$ cat config.mk
export PLATFORM = asap7
export DESIGN_NAME = soc_io_mini
export DESIGN_NICKNAME = d
export VERILOG_FILES = /design/src/rtl/soc_io_mini_pkg.sv /design/src/rtl/soc_io_mini_mips_core.sv /design/src/rtl/soc_io_mini.sv
export SDC_FILE = /design/constraint.sdc
export NUM_CORES = 2
export LEC_CHECK = 0
export ABC_CLOCK_PERIOD_IN_PS = 1668
export BUFFER_PORTS_ARGS = -buffer_cell BUFx2_ASAP7_75t_R
export CAP_MARGIN = 20
export CORE_MARGIN = 1
export CORE_UTILIZATION = 65
export CORNER = TC
export CTS_CLUSTER_DIAMETER = 10
export CTS_CLUSTER_SIZE = 14
export DETAILED_ROUTE_END_ITERATION = 8
export PLACE_DENSITY = 0.84
export SYNTH_ARGS = -nofsm -noshare
export SYNTH_HDL_FRONTEND = slang
export SYNTH_SLANG_ARGS = --single-unit
$ cat constraint.sdc
# times in ps, capacitances in fF
create_clock -name base_clk -period 1668 [get_ports base_clk]
set_clock_uncertainty 5 [all_clocks]
set_input_delay 166.8 -clock base_clk [delete_from_list [all_inputs] [get_ports base_clk]]
set_output_delay 166.8 -clock base_clk [all_outputs]
set_load 2 [all_outputs]
$ cat src/rtl/soc_io_mini_pkg.sv
// Shared definitions for soc_io_mini: MIPS-subset encodings, the I/O map,
// pipeline stage records, the instruction decoder and the boot ROM image.
package soc_io_mini_pkg;

  localparam logic [5:0] OP_RTYPE = 6'h00;
  localparam logic [5:0] OP_J     = 6'h02;
  localparam logic [5:0] OP_BEQ   = 6'h04;
  localparam logic [5:0] OP_BNE   = 6'h05;
  localparam logic [5:0] OP_ADDIU = 6'h09;
  localparam logic [5:0] OP_LW    = 6'h23;
  localparam logic [5:0] OP_SW    = 6'h2b;

  localparam logic [5:0] FN_SLL  = 6'h00;
  localparam logic [5:0] FN_ADDU = 6'h21;

  localparam logic [31:0] IO_OPR1_ADDR   = 32'h0000_8000;
  localparam logic [31:0] IO_OPR2_ADDR   = 32'h0000_8004;
  localparam logic [31:0] IO_RESULT_ADDR = 32'h0000_8008;

  typedef enum logic [1:0] {BR_NONE, BR_BEQ, BR_BNE, BR_J} br_kind_e;

  typedef struct packed {
    logic       reg_write;
    logic       mem_read;
    logic       mem_write;
    logic       use_imm;
    logic       is_shift;
    logic [4:0] dst;
  } ctrl_t;

  typedef struct packed {
    ctrl_t    ctrl;
    br_kind_e br;
    logic     uses_rs;
    logic     uses_rt;
  } decode_t;

  typedef struct packed {
    ctrl_t       ctrl;
    logic [4:0]  rs;
    logic [4:0]  rt;
    logic [31:0] rs_val;
    logic [31:0] rt_val;
    logic [31:0] imm;
    logic [4:0]  shamt;
  } id_ex_t;

  typedef struct packed {
    logic        reg_write;
    logic        mem_read;
    logic        mem_write;
    logic [4:0]  dst;
    logic [31:0] alu_res;
    logic [31:0] store_data;
  } ex_mem_t;

  typedef struct packed {
    logic        reg_write;
    logic [4:0]  dst;
    logic [31:0] data;
  } mem_wb_t;

  function automatic decode_t decode_instr(input logic [31:0] instr);
    decode_t d;
    d = '0;
    case (instr[31:26])
      OP_RTYPE: begin
        if (instr[5:0] == FN_ADDU) begin
          d.ctrl.reg_write = 1'b1;
          d.ctrl.dst       = instr[15:11];
          d.uses_rs        = 1'b1;
          d.uses_rt        = 1'b1;
        end else if (instr[5:0] == FN_SLL) begin
          d.ctrl.reg_write = 1'b1;
          d.ctrl.is_shift  = 1'b1;
          d.ctrl.dst       = instr[15:11];
          d.uses_rt        = 1'b1;
        end
      end
      OP_ADDIU: begin
        d.ctrl.reg_write = 1'b1;
        d.ctrl.use_imm   = 1'b1;
        d.ctrl.dst       = instr[20:16];
        d.uses_rs        = 1'b1;
      end
      OP_LW: begin
        d.ctrl.reg_write = 1'b1;
        d.ctrl.mem_read  = 1'b1;
        d.ctrl.use_imm   = 1'b1;
        d.ctrl.dst       = instr[20:16];
        d.uses_rs        = 1'b1;
      end
      OP_SW: begin
        d.ctrl.mem_write = 1'b1;
        d.ctrl.use_imm   = 1'b1;
        d.uses_rs        = 1'b1;
        d.uses_rt        = 1'b1;
      end
      OP_BEQ: begin
        d.br      = BR_BEQ;
        d.uses_rs = 1'b1;
        d.uses_rt = 1'b1;
      end
      OP_BNE: begin
        d.br      = BR_BNE;
        d.uses_rs = 1'b1;
        d.uses_rt = 1'b1;
      end
      OP_J:    d.br = BR_J;
      default: ;
    endcase
    // Writes to r0 are dropped here, so hazard and forwarding logic never match on r0.
    if (d.ctrl.dst == 5'd0) d.ctrl.reg_write = 1'b0;
    return d;
  endfunction

  function automatic logic [31:0] rom_word(input logic [3:0] idx);
    case (idx)
      4'd0:    return 32'h240A_4000;  // addiu r10,r0,0x4000
      4'd1:    return 32'h000A_5040;  // sll   r10,r10,1
      4'd2:    return 32'h8D41_0000;  // loop: lw r1,0(r10)
      4'd3:    return 32'h8D42_0004;  // lw    r2,4(r10)
      4'd4:    return 32'h0000_1821;  // addu  r3,r0,r0
      4'd5:    return 32'h1040_0003;  // beq   r2,r0,done
      4'd6:    return 32'h0061_1821;  // mul:  addu r3,r3,r1
      4'd7:    return 32'h2442_FFFF;  // addiu r2,r2,-1
      4'd8:    return 32'h1440_FFFD;  // bne   r2,r0,mul
      4'd9:    return 32'hAD43_0008;  // done: sw r3,8(r10)
      4'd10:   return 32'h0800_0002;  // j     loop
      default: return 32'h0000_0000;
    endcase
  endfunction

endpackage

$ cat src/rtl/soc_io_mini_mips_core.sv
// Five-stage MIPS-subset pipeline with EX forwarding, branch resolution in ID
// and the hazard unit; exposes an instruction bus and a data bus.
module mips_core
  import soc_io_mini_pkg::*;
(
  input  logic        clk,
  input  logic        rst_n,
  output logic [31:0] imem_addr,
  input  logic [31:0] imem_rdata,
  output logic [31:0] dmem_addr,
  output logic [31:0] dmem_wdata,
  output logic        dmem_we,
  input  logic [31:0] dmem_rdata
);

  logic [31:0] pc_q, pc_d;
  logic [31:0] if_id_instr_q, if_id_instr_d;
  logic [31:0] if_id_pc4_q, if_id_pc4_d;
  id_ex_t      id_ex_q, id_ex_d;
  ex_mem_t     ex_mem_q, ex_mem_d;
  mem_wb_t     mem_wb_q, mem_wb_d;
  logic [31:0] regs_q [32];
  logic [31:0] regs_d [32];

  decode_t     dec;
  logic [4:0]  id_rs, id_rt;
  logic [31:0] rs_rf, rt_rf, rs_br, rt_br, imm_sext, br_target;
  logic        is_branch, ex_hit, mem_hit, stall, taken;
  logic        load_branch_conflict;
  logic [31:0] ex_a, ex_b, alu_b, alu_res;

  assign imem_addr = pc_q;

  // ID: register read with write-through from WB, branch operands also forwarded from MEM.
  always_comb begin
    dec      = decode_instr(if_id_instr_q);
    id_rs    = if_id_instr_q[25:21];
    id_rt    = if_id_instr_q[20:16];
    imm_sext = {{16{if_id_instr_q[15]}}, if_id_instr_q[15:0]};
    rs_rf    = regs_q[id_rs];
    rt_rf    = regs_q[id_rt];
    if (mem_wb_q.reg_write && mem_wb_q.dst == id_rs) rs_rf = mem_wb_q.data;
    if (mem_wb_q.reg_write && mem_wb_q.dst == id_rt) rt_rf = mem_wb_q.data;
    rs_br = rs_rf;
    rt_br = rt_rf;
    if (ex_mem_q.reg_write && !ex_mem_q.mem_read && ex_mem_q.dst == id_rs) rs_br = ex_mem_q.alu_res;
    if (ex_mem_q.reg_write && !ex_mem_q.mem_read && ex_mem_q.dst == id_rt) rt_br = ex_mem_q.alu_res;
  end

  always_comb begin
    is_branch = (dec.br == BR_BEQ) || (dec.br == BR_BNE);
    ex_hit  = id_ex_q.ctrl.reg_write &&
              ((dec.uses_rs && id_ex_q.ctrl.dst == id_rs) || (dec.uses_rt && id_ex_q.ctrl.dst == id_rt));
    mem_hit = ex_mem_q.reg_write &&
              ((dec.uses_rs && ex_mem_q.dst == id_rs) || (dec.uses_rt && ex_mem_q.dst == id_rt));
    load_branch_conflict = is_branch &&
                           ((ex_hit && id_ex_q.ctrl.mem_read) || (mem_hit && ex_mem_q.mem_read));
    stall = load_branch_conflict || (ex_hit && (is_branch || id_ex_q.ctrl.mem_read));
    taken = !stall && ((dec.br == BR_J) ||
                       (dec.br == BR_BEQ && rs_br == rt_br) ||
                       (dec.br == BR_BNE && rs_br != rt_br));
    br_target = (dec.br == BR_J) ? {if_id_pc4_q[31:28], if_id_instr_q[25:0], 2'b00}
                                 : if_id_pc4_q + {imm_sext[29:0], 2'b00};
  end

  // NOTE: every signal written in an always_comb gets a default first so no latch is inferred.
  always_comb begin
    pc_d          = pc_q + 32'd4;
    if_id_instr_d = imem_rdata;
    if_id_pc4_d   = pc_q + 32'd4;
    id_ex_d        = '0;
    id_ex_d.ctrl   = dec.ctrl;
    id_ex_d.rs     = id_rs;
    id_ex_d.rt     = id_rt;
    id_ex_d.rs_val = rs_rf;
    id_ex_d.rt_val = rt_rf;
    id_ex_d.imm    = imm_sext;
    id_ex_d.shamt  = if_id_instr_q[10:6];
    if (stall) begin
      pc_d          = pc_q;
      if_id_instr_d = if_id_instr_q;
      if_id_pc4_d   = if_id_pc4_q;
      id_ex_d       = '0;
    end else if (taken) begin
      pc_d          = br_target;
      if_id_instr_d = '0;
    end
  end

  // EX: MEM result takes priority over WB when both target the same register.
  always_comb begin
    ex_a = id_ex_q.rs_val;
    ex_b = id_ex_q.rt_val;
    if (mem_wb_q.reg_write && mem_wb_q.dst == id_ex_q.rs) ex_a = mem_wb_q.data;
    if (mem_wb_q.reg_write && mem_wb_q.dst == id_ex_q.rt) ex_b = mem_wb_q.data;
    if (ex_mem_q.reg_write && !ex_mem_q.mem_read && ex_mem_q.dst == id_ex_q.rs) ex_a = ex_mem_q.alu_res;
    if (ex_mem_q.reg_write && !ex_mem_q.mem_read && ex_mem_q.dst == id_ex_q.rt) ex_b = ex_mem_q.alu_res;
    alu_b   = id_ex_q.ctrl.use_imm ? id_ex_q.imm : ex_b;
    alu_res = id_ex_q.ctrl.is_shift ? (ex_b << id_ex_q.shamt) : (ex_a + alu_b);
    ex_mem_d.reg_write  = id_ex_q.ctrl.reg_write;
    ex_mem_d.mem_read   = id_ex_q.ctrl.mem_read;
    ex_mem_d.mem_write  = id_ex_q.ctrl.mem_write;
    ex_mem_d.dst        = id_ex_q.ctrl.dst;
    ex_mem_d.alu_res    = alu_res;
    ex_mem_d.store_data = ex_b;
  end

  always_comb begin
    dmem_addr          = ex_mem_q.alu_res;
    dmem_wdata         = ex_mem_q.store_data;
    dmem_we            = ex_mem_q.mem_write;
    mem_wb_d.reg_write = ex_mem_q.reg_write;
    mem_wb_d.dst       = ex_mem_q.dst;
    mem_wb_d.data      = ex_mem_q.mem_read ? dmem_rdata : ex_mem_q.alu_res;
    regs_d = regs_q;
    if (mem_wb_q.reg_write) regs_d[mem_wb_q.dst] = mem_wb_q.data;
  end

  // NOTE: sequential state uses non-blocking assignments so every flop samples pre-edge values.
  always_ff @(posedge clk or negedge rst_n) begin
    if (!rst_n) begin
      pc_q          <= '0;
      if_id_instr_q <= '0;
      if_id_pc4_q   <= '0;
      id_ex_q       <= '0;
      ex_mem_q      <= '0;
      mem_wb_q      <= '0;
      // NOTE: the register file is architectural state and is cleared by reset; the data RAM is not.
      for (int i = 0; i < 32; i++) regs_q[i] <= '0;
    end else begin
      pc_q          <= pc_d;
      if_id_instr_q <= if_id_instr_d;
      if_id_pc4_q   <= if_id_pc4_d;
      id_ex_q       <= id_ex_d;
      ex_mem_q      <= ex_mem_d;
      mem_wb_q      <= mem_wb_d;
      regs_q        <= regs_d;
    end
  end

endmodule

$ cat src/rtl/soc_io_mini.sv
// SoC top: pipeline core, 16-word boot ROM, 16-word data RAM and the
// memory-mapped operand inputs / result register.
module soc_io_mini
  import soc_io_mini_pkg::*;
(
  input  logic        base_clk,
  input  logic        reset,
  input  logic [7:0]  opr1,
  input  logic [7:0]  opr2,
  output logic [15:0] result
);

  logic [31:0] imem_addr, imem_rdata;
  logic [31:0] dmem_addr, dmem_wdata, dmem_rdata;
  logic        dmem_we;
  logic        rom_hit, io_sel;
  logic [31:0] ram_q [16];
  logic [31:0] ram_d [16];
  logic [15:0] result_q, result_d;

  mips_core core0 (
    .clk        (base_clk),
    .rst_n      (reset),
    .imem_addr  (imem_addr),
    .imem_rdata (imem_rdata),
    .dmem_addr  (dmem_addr),
    .dmem_wdata (dmem_wdata),
    .dmem_we    (dmem_we),
    .dmem_rdata (dmem_rdata)
  );

  // Fetches outside the 16-word ROM window return a nop.
  always_comb begin
    rom_hit    = (imem_addr[31:6] == '0) && (imem_addr[1:0] == 2'b00);
    imem_rdata = rom_hit ? rom_word(imem_addr[5:2]) : '0;
  end

  always_comb begin
    io_sel     = dmem_addr[15];
    dmem_rdata = '0;
    if (!io_sel)                          dmem_rdata = ram_q[dmem_addr[5:2]];
    else if (dmem_addr == IO_OPR1_ADDR)   dmem_rdata = {24'd0, opr1};
    else if (dmem_addr == IO_OPR2_ADDR)   dmem_rdata = {24'd0, opr2};
  end

  always_comb begin
    ram_d    = ram_q;
    result_d = result_q;
    if (dmem_we) begin
      if (!io_sel)                            ram_d[dmem_addr[5:2]] = dmem_wdata;
      else if (dmem_addr == IO_RESULT_ADDR)   result_d = dmem_wdata[15:0];
    end
  end

  always_ff @(posedge base_clk) begin
    ram_q <= ram_d;
  end

  always_ff @(posedge base_clk or negedge reset) begin
    if (!reset) result_q <= '0;
    else        result_q <= result_d;
  end

  assign result = result_q;

endmodule

**Word level (Yosys, flattened, before mapping)**

Memories as Yosys holds them, arrays and structs flattened.
Cells that the tools add are included.

- Memories kept: 1
- Output and inout port bits: 16
- ROM bits: 432
- Input bits: 18
- Word-level logic and storage cells: 210
- Register bits after elaboration: 1,879
- Latch bits: 0
- Bits in writable memories: 0

- Mux-type cells: 50
- Reduce and logical (&&, ||, !) cells: 46
- Shifts and indexed selects: 1
- Equality and inequality tests: 25
- Multipliers: 0
- Bitwise logic cells: 5
- Order comparisons: 6
- Divide/modulo/power cells: 0
- Add/sub/neg operators: 3

Memories:

| name | depth | width | rd ports | clocked after Yosys merged registers in | write ports | line | RTL |
|---|---|---|---|---|---|---|---|
| (name not given) | 16 | 27 | 1 | 0 | 0 | soc_io_mini_pkg.sv:118 | `case (idx)` |

Operators with widths:

| cell | count |
|---|---|
| 1024-bit bitwise mux | 1 |
| 32-bit 2-to-1 mux | 24 |
| 512-bit bitwise mux | 1 |
| 32-bit binary-select mux with 5-bit select | 2 |
| 32-bit demux with 5-bit select | 1 |
| 32-bit binary-select mux with 4-bit select | 1 |
| 32-bit demux with 4-bit select | 1 |
| 121-bit 2-to-1 mux | 1 |
| 32-bit by 16-bit equality test with 1-bit output (second input constant) | 3 |
| 32-bit adder | 2 |
| 5-bit equality test | 10 |
| 32-bit by 3-bit adder with 32-bit output (second input constant) | 1 |
| 32-bit equality test | 1 |
| 32-bit != test | 1 |
| 32-bit by 5-bit left shift with 32-bit output | 1 |
| 26-bit logical NOT | 1 |
| 1-bit logical AND | 25 |
| 6-bit equality test (second input constant) | 3 |
| 6-bit >= comparator (second input constant) | 3 |
| 5-bit NOT with 6-bit output | 3 |
| 8-bit 2-to-1 mux | 2 |
| 6-bit by 3-bit equality test with 1-bit output (second input constant) | 2 |
| 6-bit logical NOT | 2 |
| 5-bit one-hot mux with 2 select lines | 1 |
| other kinds (23) | 43 |

**Longest topological paths before layout**

- Depth after elaboration: 14
- Depth in mapped cells: 17
- Mapped depth without buffers: 14

**Cells and area by module**

A second synthesis with hierarchy kept.

- Cells, all modules: 12,686
- Area total of the unflattened synthesis: 1,661.537 um2

Modules (own cells, without submodules):

| module | cells an instance | sequential area each (um2) | area an instance (um2) | times used |
|---|---|---|---|---|
| mips_core | 9,813 | 504.176 | 1,304.866 | 1 |
| soc_io_mini | 2,873 | 155.364 | 356.671 | 1 |

**Least setup slack after synthesis**

Ideal clock, no wire load.

- Path type: register -> register
- Start: reg core0.pc_q[4], in the netlist core0.imem_addr[4]
- End: reg core0.pc_q[31], in the netlist core0.imem_addr[31]
- Stages on the path, launching flop included: 15
- Setup slack: 1,067.7 ps
- Period minus slack after synthesis: 600.3 ps
- Arrival time: 573.7 ps
- Required time: 1,641.5 ps
- Buffers on the path: 2
- Library setup time: 21.5 ps
- Path through: DFFASRHQNx1 BUFx6f OR5x1 BUFx3 OR4x1 OR5x1 OR3x1 OR4x1 OR3x1 OR3x1 OR2x2 OR3x1 XNOR2x1 AND3x1 AO221x1

- Word-level cells in the longest chain between the ends: 2

RTL lines:

| what | line | RTL |
|---|---|---|
| start: declaration | soc_io_mini_mips_core.sv:16 | `logic [31:0] pc_q, pc_d;` |
| start signal: assignment | soc_io_mini_mips_core.sv:131 | `pc_q <= pc_d;` |
| 32-bit by 3-bit adder with 32-bit output | soc_io_mini_mips_core.sv:68 | `pc_d = pc_q + 32'd4;` |
| 32-bit 2-to-1 mux | soc_io_mini_mips_core.sv:84 | `end else if (taken) begin` |

Every way passes these cells.
A chain may end at the register's enable or synchronous reset.

**Final worst setup path**

- Start: reg core0.if_id_instr_q[24]
- End: reg core0.pc_q[21], in the netlist core0.imem_addr[21]

- Word-level cells in the longest chain between the ends: 12
- Elaborated cells between the ends (all ways): 32
- Classes of those cells: 5 x eq/ne; 6 x mux; 1 x bitwise; 20 x reduce/logical

RTL lines:

| what | line | RTL |
|---|---|---|
| start: declaration | soc_io_mini_mips_core.sv:17 | `logic [31:0] if_id_instr_q, if_id_instr_d;` |
| start signal: assignment | soc_io_mini_mips_core.sv:132 | `if_id_instr_q <= if_id_instr_d;` |
| 5-bit NOT with 6-bit output (not written as such) | soc_io_mini_mips_core.sv:40 | `rs_rf = regs_q[id_rs];` |
| 32-bit binary-select mux with 5-bit select | soc_io_mini_mips_core.sv:40 |  |
| 32-bit 2-to-1 mux (not written as such) (2 in a row) | soc_io_mini_mips_core.sv:40 |  |
| 32-bit 2-to-1 mux | soc_io_mini_mips_core.sv:42 | `if (mem_wb_q.reg_write && mem_wb_q.dst == id_rs) rs_rf = mem_wb_q.data;` |
| 32-bit 2-to-1 mux | soc_io_mini_mips_core.sv:46 | `if (ex_mem_q.reg_write && !ex_mem_q.mem_read && ex_mem_q.dst == id_rs) rs_br = ex_mem_q.alu_res;` |
| 32-bit equality test | soc_io_mini_mips_core.sv:60 | `(dec.br == BR_BEQ && rs_br == rt_br) \|\|` |
| 1-bit logical AND | soc_io_mini_mips_core.sv:60 |  |
| 1-bit logical OR | soc_io_mini_mips_core.sv:59 | `taken = !stall && ((dec.br == BR_J) \|\|` |
| 1-bit logical OR | soc_io_mini_mips_core.sv:60 |  |
| 1-bit logical AND | soc_io_mini_mips_core.sv:59 |  |
| 32-bit 2-to-1 mux | soc_io_mini_mips_core.sv:84 |  |

Parallel ways exist; a longest one is shown, timed or not. The select of a mux whose other input is x is not followed.

==> results by group <==
Critical path
  • FF-to-FF path depth: 13
  • Worst r2r dst: core0.imem_addr[21]$_DFFE_PN0N_
  • Crit. Startpoint: core0.if_id_instr_q[24]$_DFFE_PN0N_
  • CP arrival: 1048 ps
  • Reg-to-reg critical path startpoint: core0.if_id_instr_q[24]$_DFFE_PN0N_
  • Critical-path top delay cell: DFFASRHQNx1
  • Worst setup EP type: flop
  • Crit Path Max Fanout: 67
  • Worst R2R Setup Slack: 695 ps
  • Most frequent CP cell: AND4x1
  • Crit path to: core0.imem_addr[21]$_DFFE_PN0N_
  • Crit-path cells: BUFx3 -> INVx2 -> OA211x2 -> OR3x1 -> AND3x1 -> OAI22x1 -> AND4x1 -> AND5x1 -> AND4x1 -> NAND3x1 -> NAND2x1 -> NOR3x1 -> AOI221x1
  • Worst Setup Start Kind: flop
  • Required @ worst endpoint: 1743 ps
  • CP Class: flop to flop
  • Crit-path max cell delay: 127 ps

Die
  • Starting Density: 65.5%
  • Core ar.: 1410 um2
  • Die Width: 39.8 um
  • Die Height: 39.8 um
  • Rows: 139
  • IO Pins: 34
  • Die ar.: 1580 um2

Route
  • Detail Route Antenna Nets: 0
  • DR WL/cell: 3.16 um
  • DRT Pass-1 Iters: 4
  • Vias per std cell: 9.20
  • DR DRC count: 0
  • Drt total wl: 24000 um
  • Detailed Route Iter0 Violations: 2282
  • Vias post-DR: 69870

STA
  • Worst Tran Pin Value: 399 ps
  • Slew headroom: -24.8%
  • Final hold slack: 44.0 ps
  • Tmin final: 973 ps
  • # setup viols final: 0
  • Max frequency: 1030 MHz
  • Final period utilization: 58.4%
  • RSZ-0062 raised after global routing: false
  • Final Hold Viols: 0
  • Max-slew violation count: 102
  • Fin Setup TNS: 0 ps
  • Final worst slack: 695 ps

Synth
  • Synth area leader: DFFASRHQNx1
  • Syn avg cell area: 0.131 um2
  • Synth top area share: 22.4%
  • Mapped Area: 927 um2
  • Warnings from Yosys: 1
  • Mapped Cells: 7087
  • Seq cells post-synth: 1060
  • Sequential-to-total area share from yosys stat: 38.5%
  • Main area contributors after synthesis: DFFASRHQNx1, DFFHQNx1, NAND2x1
  • Unique masters post-synth: 44

Clock tree
  • Post-CTS setup buffers: 0
  • Skew-Pair Late Insertion Delay: 116 ps
  • Sink Count: 1060
  • TritonCTS clock tree: built
  • CTS Hold Bufs: 0
  • Clk root buf: BUFx8
  • PostCTS Resize Cnt: 0
  • Clock-pin transition on the worst setup and hold timing paths: 13 ps
  • CTS Buffer Depth: 3
  • H-tree lvl count: 3
  • Total CTS buffers: 86

Pwr
  • LEAKAGE: 868 nW
  • Pwr Density: 2800 nW/um2
  • Max IR drop VDD: 1.98 mV

Final layout
  • Ant. Diodes: 0
  • Fillers: 6963
  • Share of post-route cells with drive strength above 1: 29.5%
  • Register Area: 357 um2
  • Area of the multi-input gates: 498 um2
  • Syn-to-layout area delta: 3.49%
  • Final instance area: 959 um2
  • Final net count: 7230
  • Final cell count without fillers: 7593

Outcome
  • Failing checks: max-slew violations
  • Status: finished, violations left

Run
  • Number of max-cap violations: 0

Placed design
  • Post-Place Cell Area: 926 um2
  • Dpl cells: 7466
  • PortBufs: 33
  • Detail Placement HPWL: 15300 um
  • Gpl congestion: 0.648
  • Setup Slack @ Placement: 771 ps

Global route
  • Grt ovf: 0
  • Largest net degree at the start of global routing: 167
  • Number of global-route vias before repair: 59709
  • Gr usage total: 17.6%
  • First-pass GRT wire length: 35100 um

Min path
  • Hold WC Path Type: flop to flop
  • Hold Startpoint: core0.ex_mem_d[69]$_DFF_PN0_
## metal layers
layer	wire [um]	GRT usage, %
M7	7	0.0421
M6	14	0
M5	741	3.79
M4	4190	5.80
M3	11900	36.4
M2	7100	40.3
## worst max-delay path, delay by kind of cell, from the launching register on
family	cells	cell delay, ps
compound gates	3	146
flops	1	127
simple gates	8	388
buf+inv	2	189
## synth_stat cells
cell	number
OA31x2	6
OAI21x1	67
XNOR2x1	1
AND5x1	71
OA22x2	10
BUFx6f	1
OA33x2	1
XNOR2x2	106
AO32x1	16
AOI22x1	11
AO221x1	35
BUFx2	633
AOI21x1	265
AOI211x1	14
INVx1	586
FAx1	2
OA211x2	536
AO211x2	31
OR3x1	278
OAI22x1	44
AND4x1	52
DFFASRHQNx1	548
AO22x1	49
OR5x1	25
AO21x1	412
DFFHQNx1	512
OA221x2	2
OA222x2	5
NAND3x1	4
MAJx2	29
NOR3x1	5
AOI221x1	36
AO31x2	8
BUFx3	2
OR2x2	110
AND3x1	389
TIEHIx1	1
AO222x2	8
OA21x2	704
AND2x2	243
NOR2x1	82
NAND2x1	1018
XOR2x2	82
OR4x1	47
## worst min path at each step
stage | endpoint | slack, ps | cells past startpoint
after floorplan | core0.dmem_we$_DFF_PN0_ | 42 | 1
after global placement | core0.ex_mem_q[71]$_DFF_PN0_ | 47 | 1
after detailed placement | ram_q[183]$_DFFE_PP_ | 48 | 1
after CTS | core0.dmem_we$_DFF_PN0_ | 42 | 1
after global routing | core0.dmem_we$_DFF_PN0_ | 43 | 1
final | core0.dmem_we$_DFF_PN0_ | 44 | 1
## cells by family after synthesis
kind of cell | Yosys count | share of synthesized area [%]
AO/OA/AOI/OAI | 2260 | 27.5
flip-flops | 1060 | 38.5
AND/OR/NAND/NOR | 2324 | 22.5
other | 1 | 0.00472
adder cells (fa/ha/maj) | 31 | 0.455
buffers and inverters | 1222 | 7.78
XOR/XNOR | 189 | 3.27
## metrics by stage
stage          util [%]  total power, mW
2_1_floorplan         -             1.86
3_3_place_gp       65.5             2.00
3_5_place_dp       65.5             2.01
4_1_cts            67.7             2.65
5_1_grt            67.8             2.74
6_report           67.8             2.69
## flip-flops by register name, summed over array words and instances, names as in the netlist
| signal | flops |
|---|---|
| core0.if_id_instr_q | 19 |
| core0.if_id_pc4_q | 32 |
| core0.imem_addr | 32 |
| core0.dmem_wdata | 32 |
| core0.dmem_we | 1 |
| result | 16 |
| ram_q | 512 |
| core0.regs_q | 256 |
| core0.id_ex_q | 81 |
| core0.ex_mem_q | 5 |
| core0.ex_mem_d | 6 |
| core0.mem_wb_q | 36 |
| core0.dmem_addr | 32 |
## cells in the final DEF (no fill, tap or decap), drive strengths merged, types with 10 or more instances in the layout
cell       Yosys  final
AND2         243    243
AND3         389    389
AND4          52     52
AND5          71     71
AO21         412    412
AO211         31     31
AO22          49     49
AO221         35     35
AO32          16     16
AOI21        265    265
AOI211        14     14
AOI22         11     11
AOI221        36     36
BUF          636    241
DFFASRHQN    548    548
DFFHQN       512    512
INV          586    587
MAJ           29     29
NAND2       1018   1018
NOR2          82     82
OA21         704    704
OA211        536    536
OA22          10     10
OAI21         67     67
OAI22         44     44
OR2          110    110
OR3          278    278
OR4           47     47
OR5           25     25
TIEHI          1    548
XNOR2        107    107
XOR2          82     82
## area by class of cell
cell class                 count  area share, %
multi-input combinational   4804           51.9
sequential                  1060           37.2
clock buffer                 117           3.08
inverter                     586           2.68
tie                          548           2.50
timing repair buffer         124           1.35
tap                          348           1.06
clock inverter                 6          0.231
## where the power goes
part	total [mW]	internal [mW]	switching, mW
Clock	0.663	0.371	0.292
Sequential	0.929	0.782	0.147
Combinational	1.09	0.545	0.549
(Power assumes the default switching activity.)
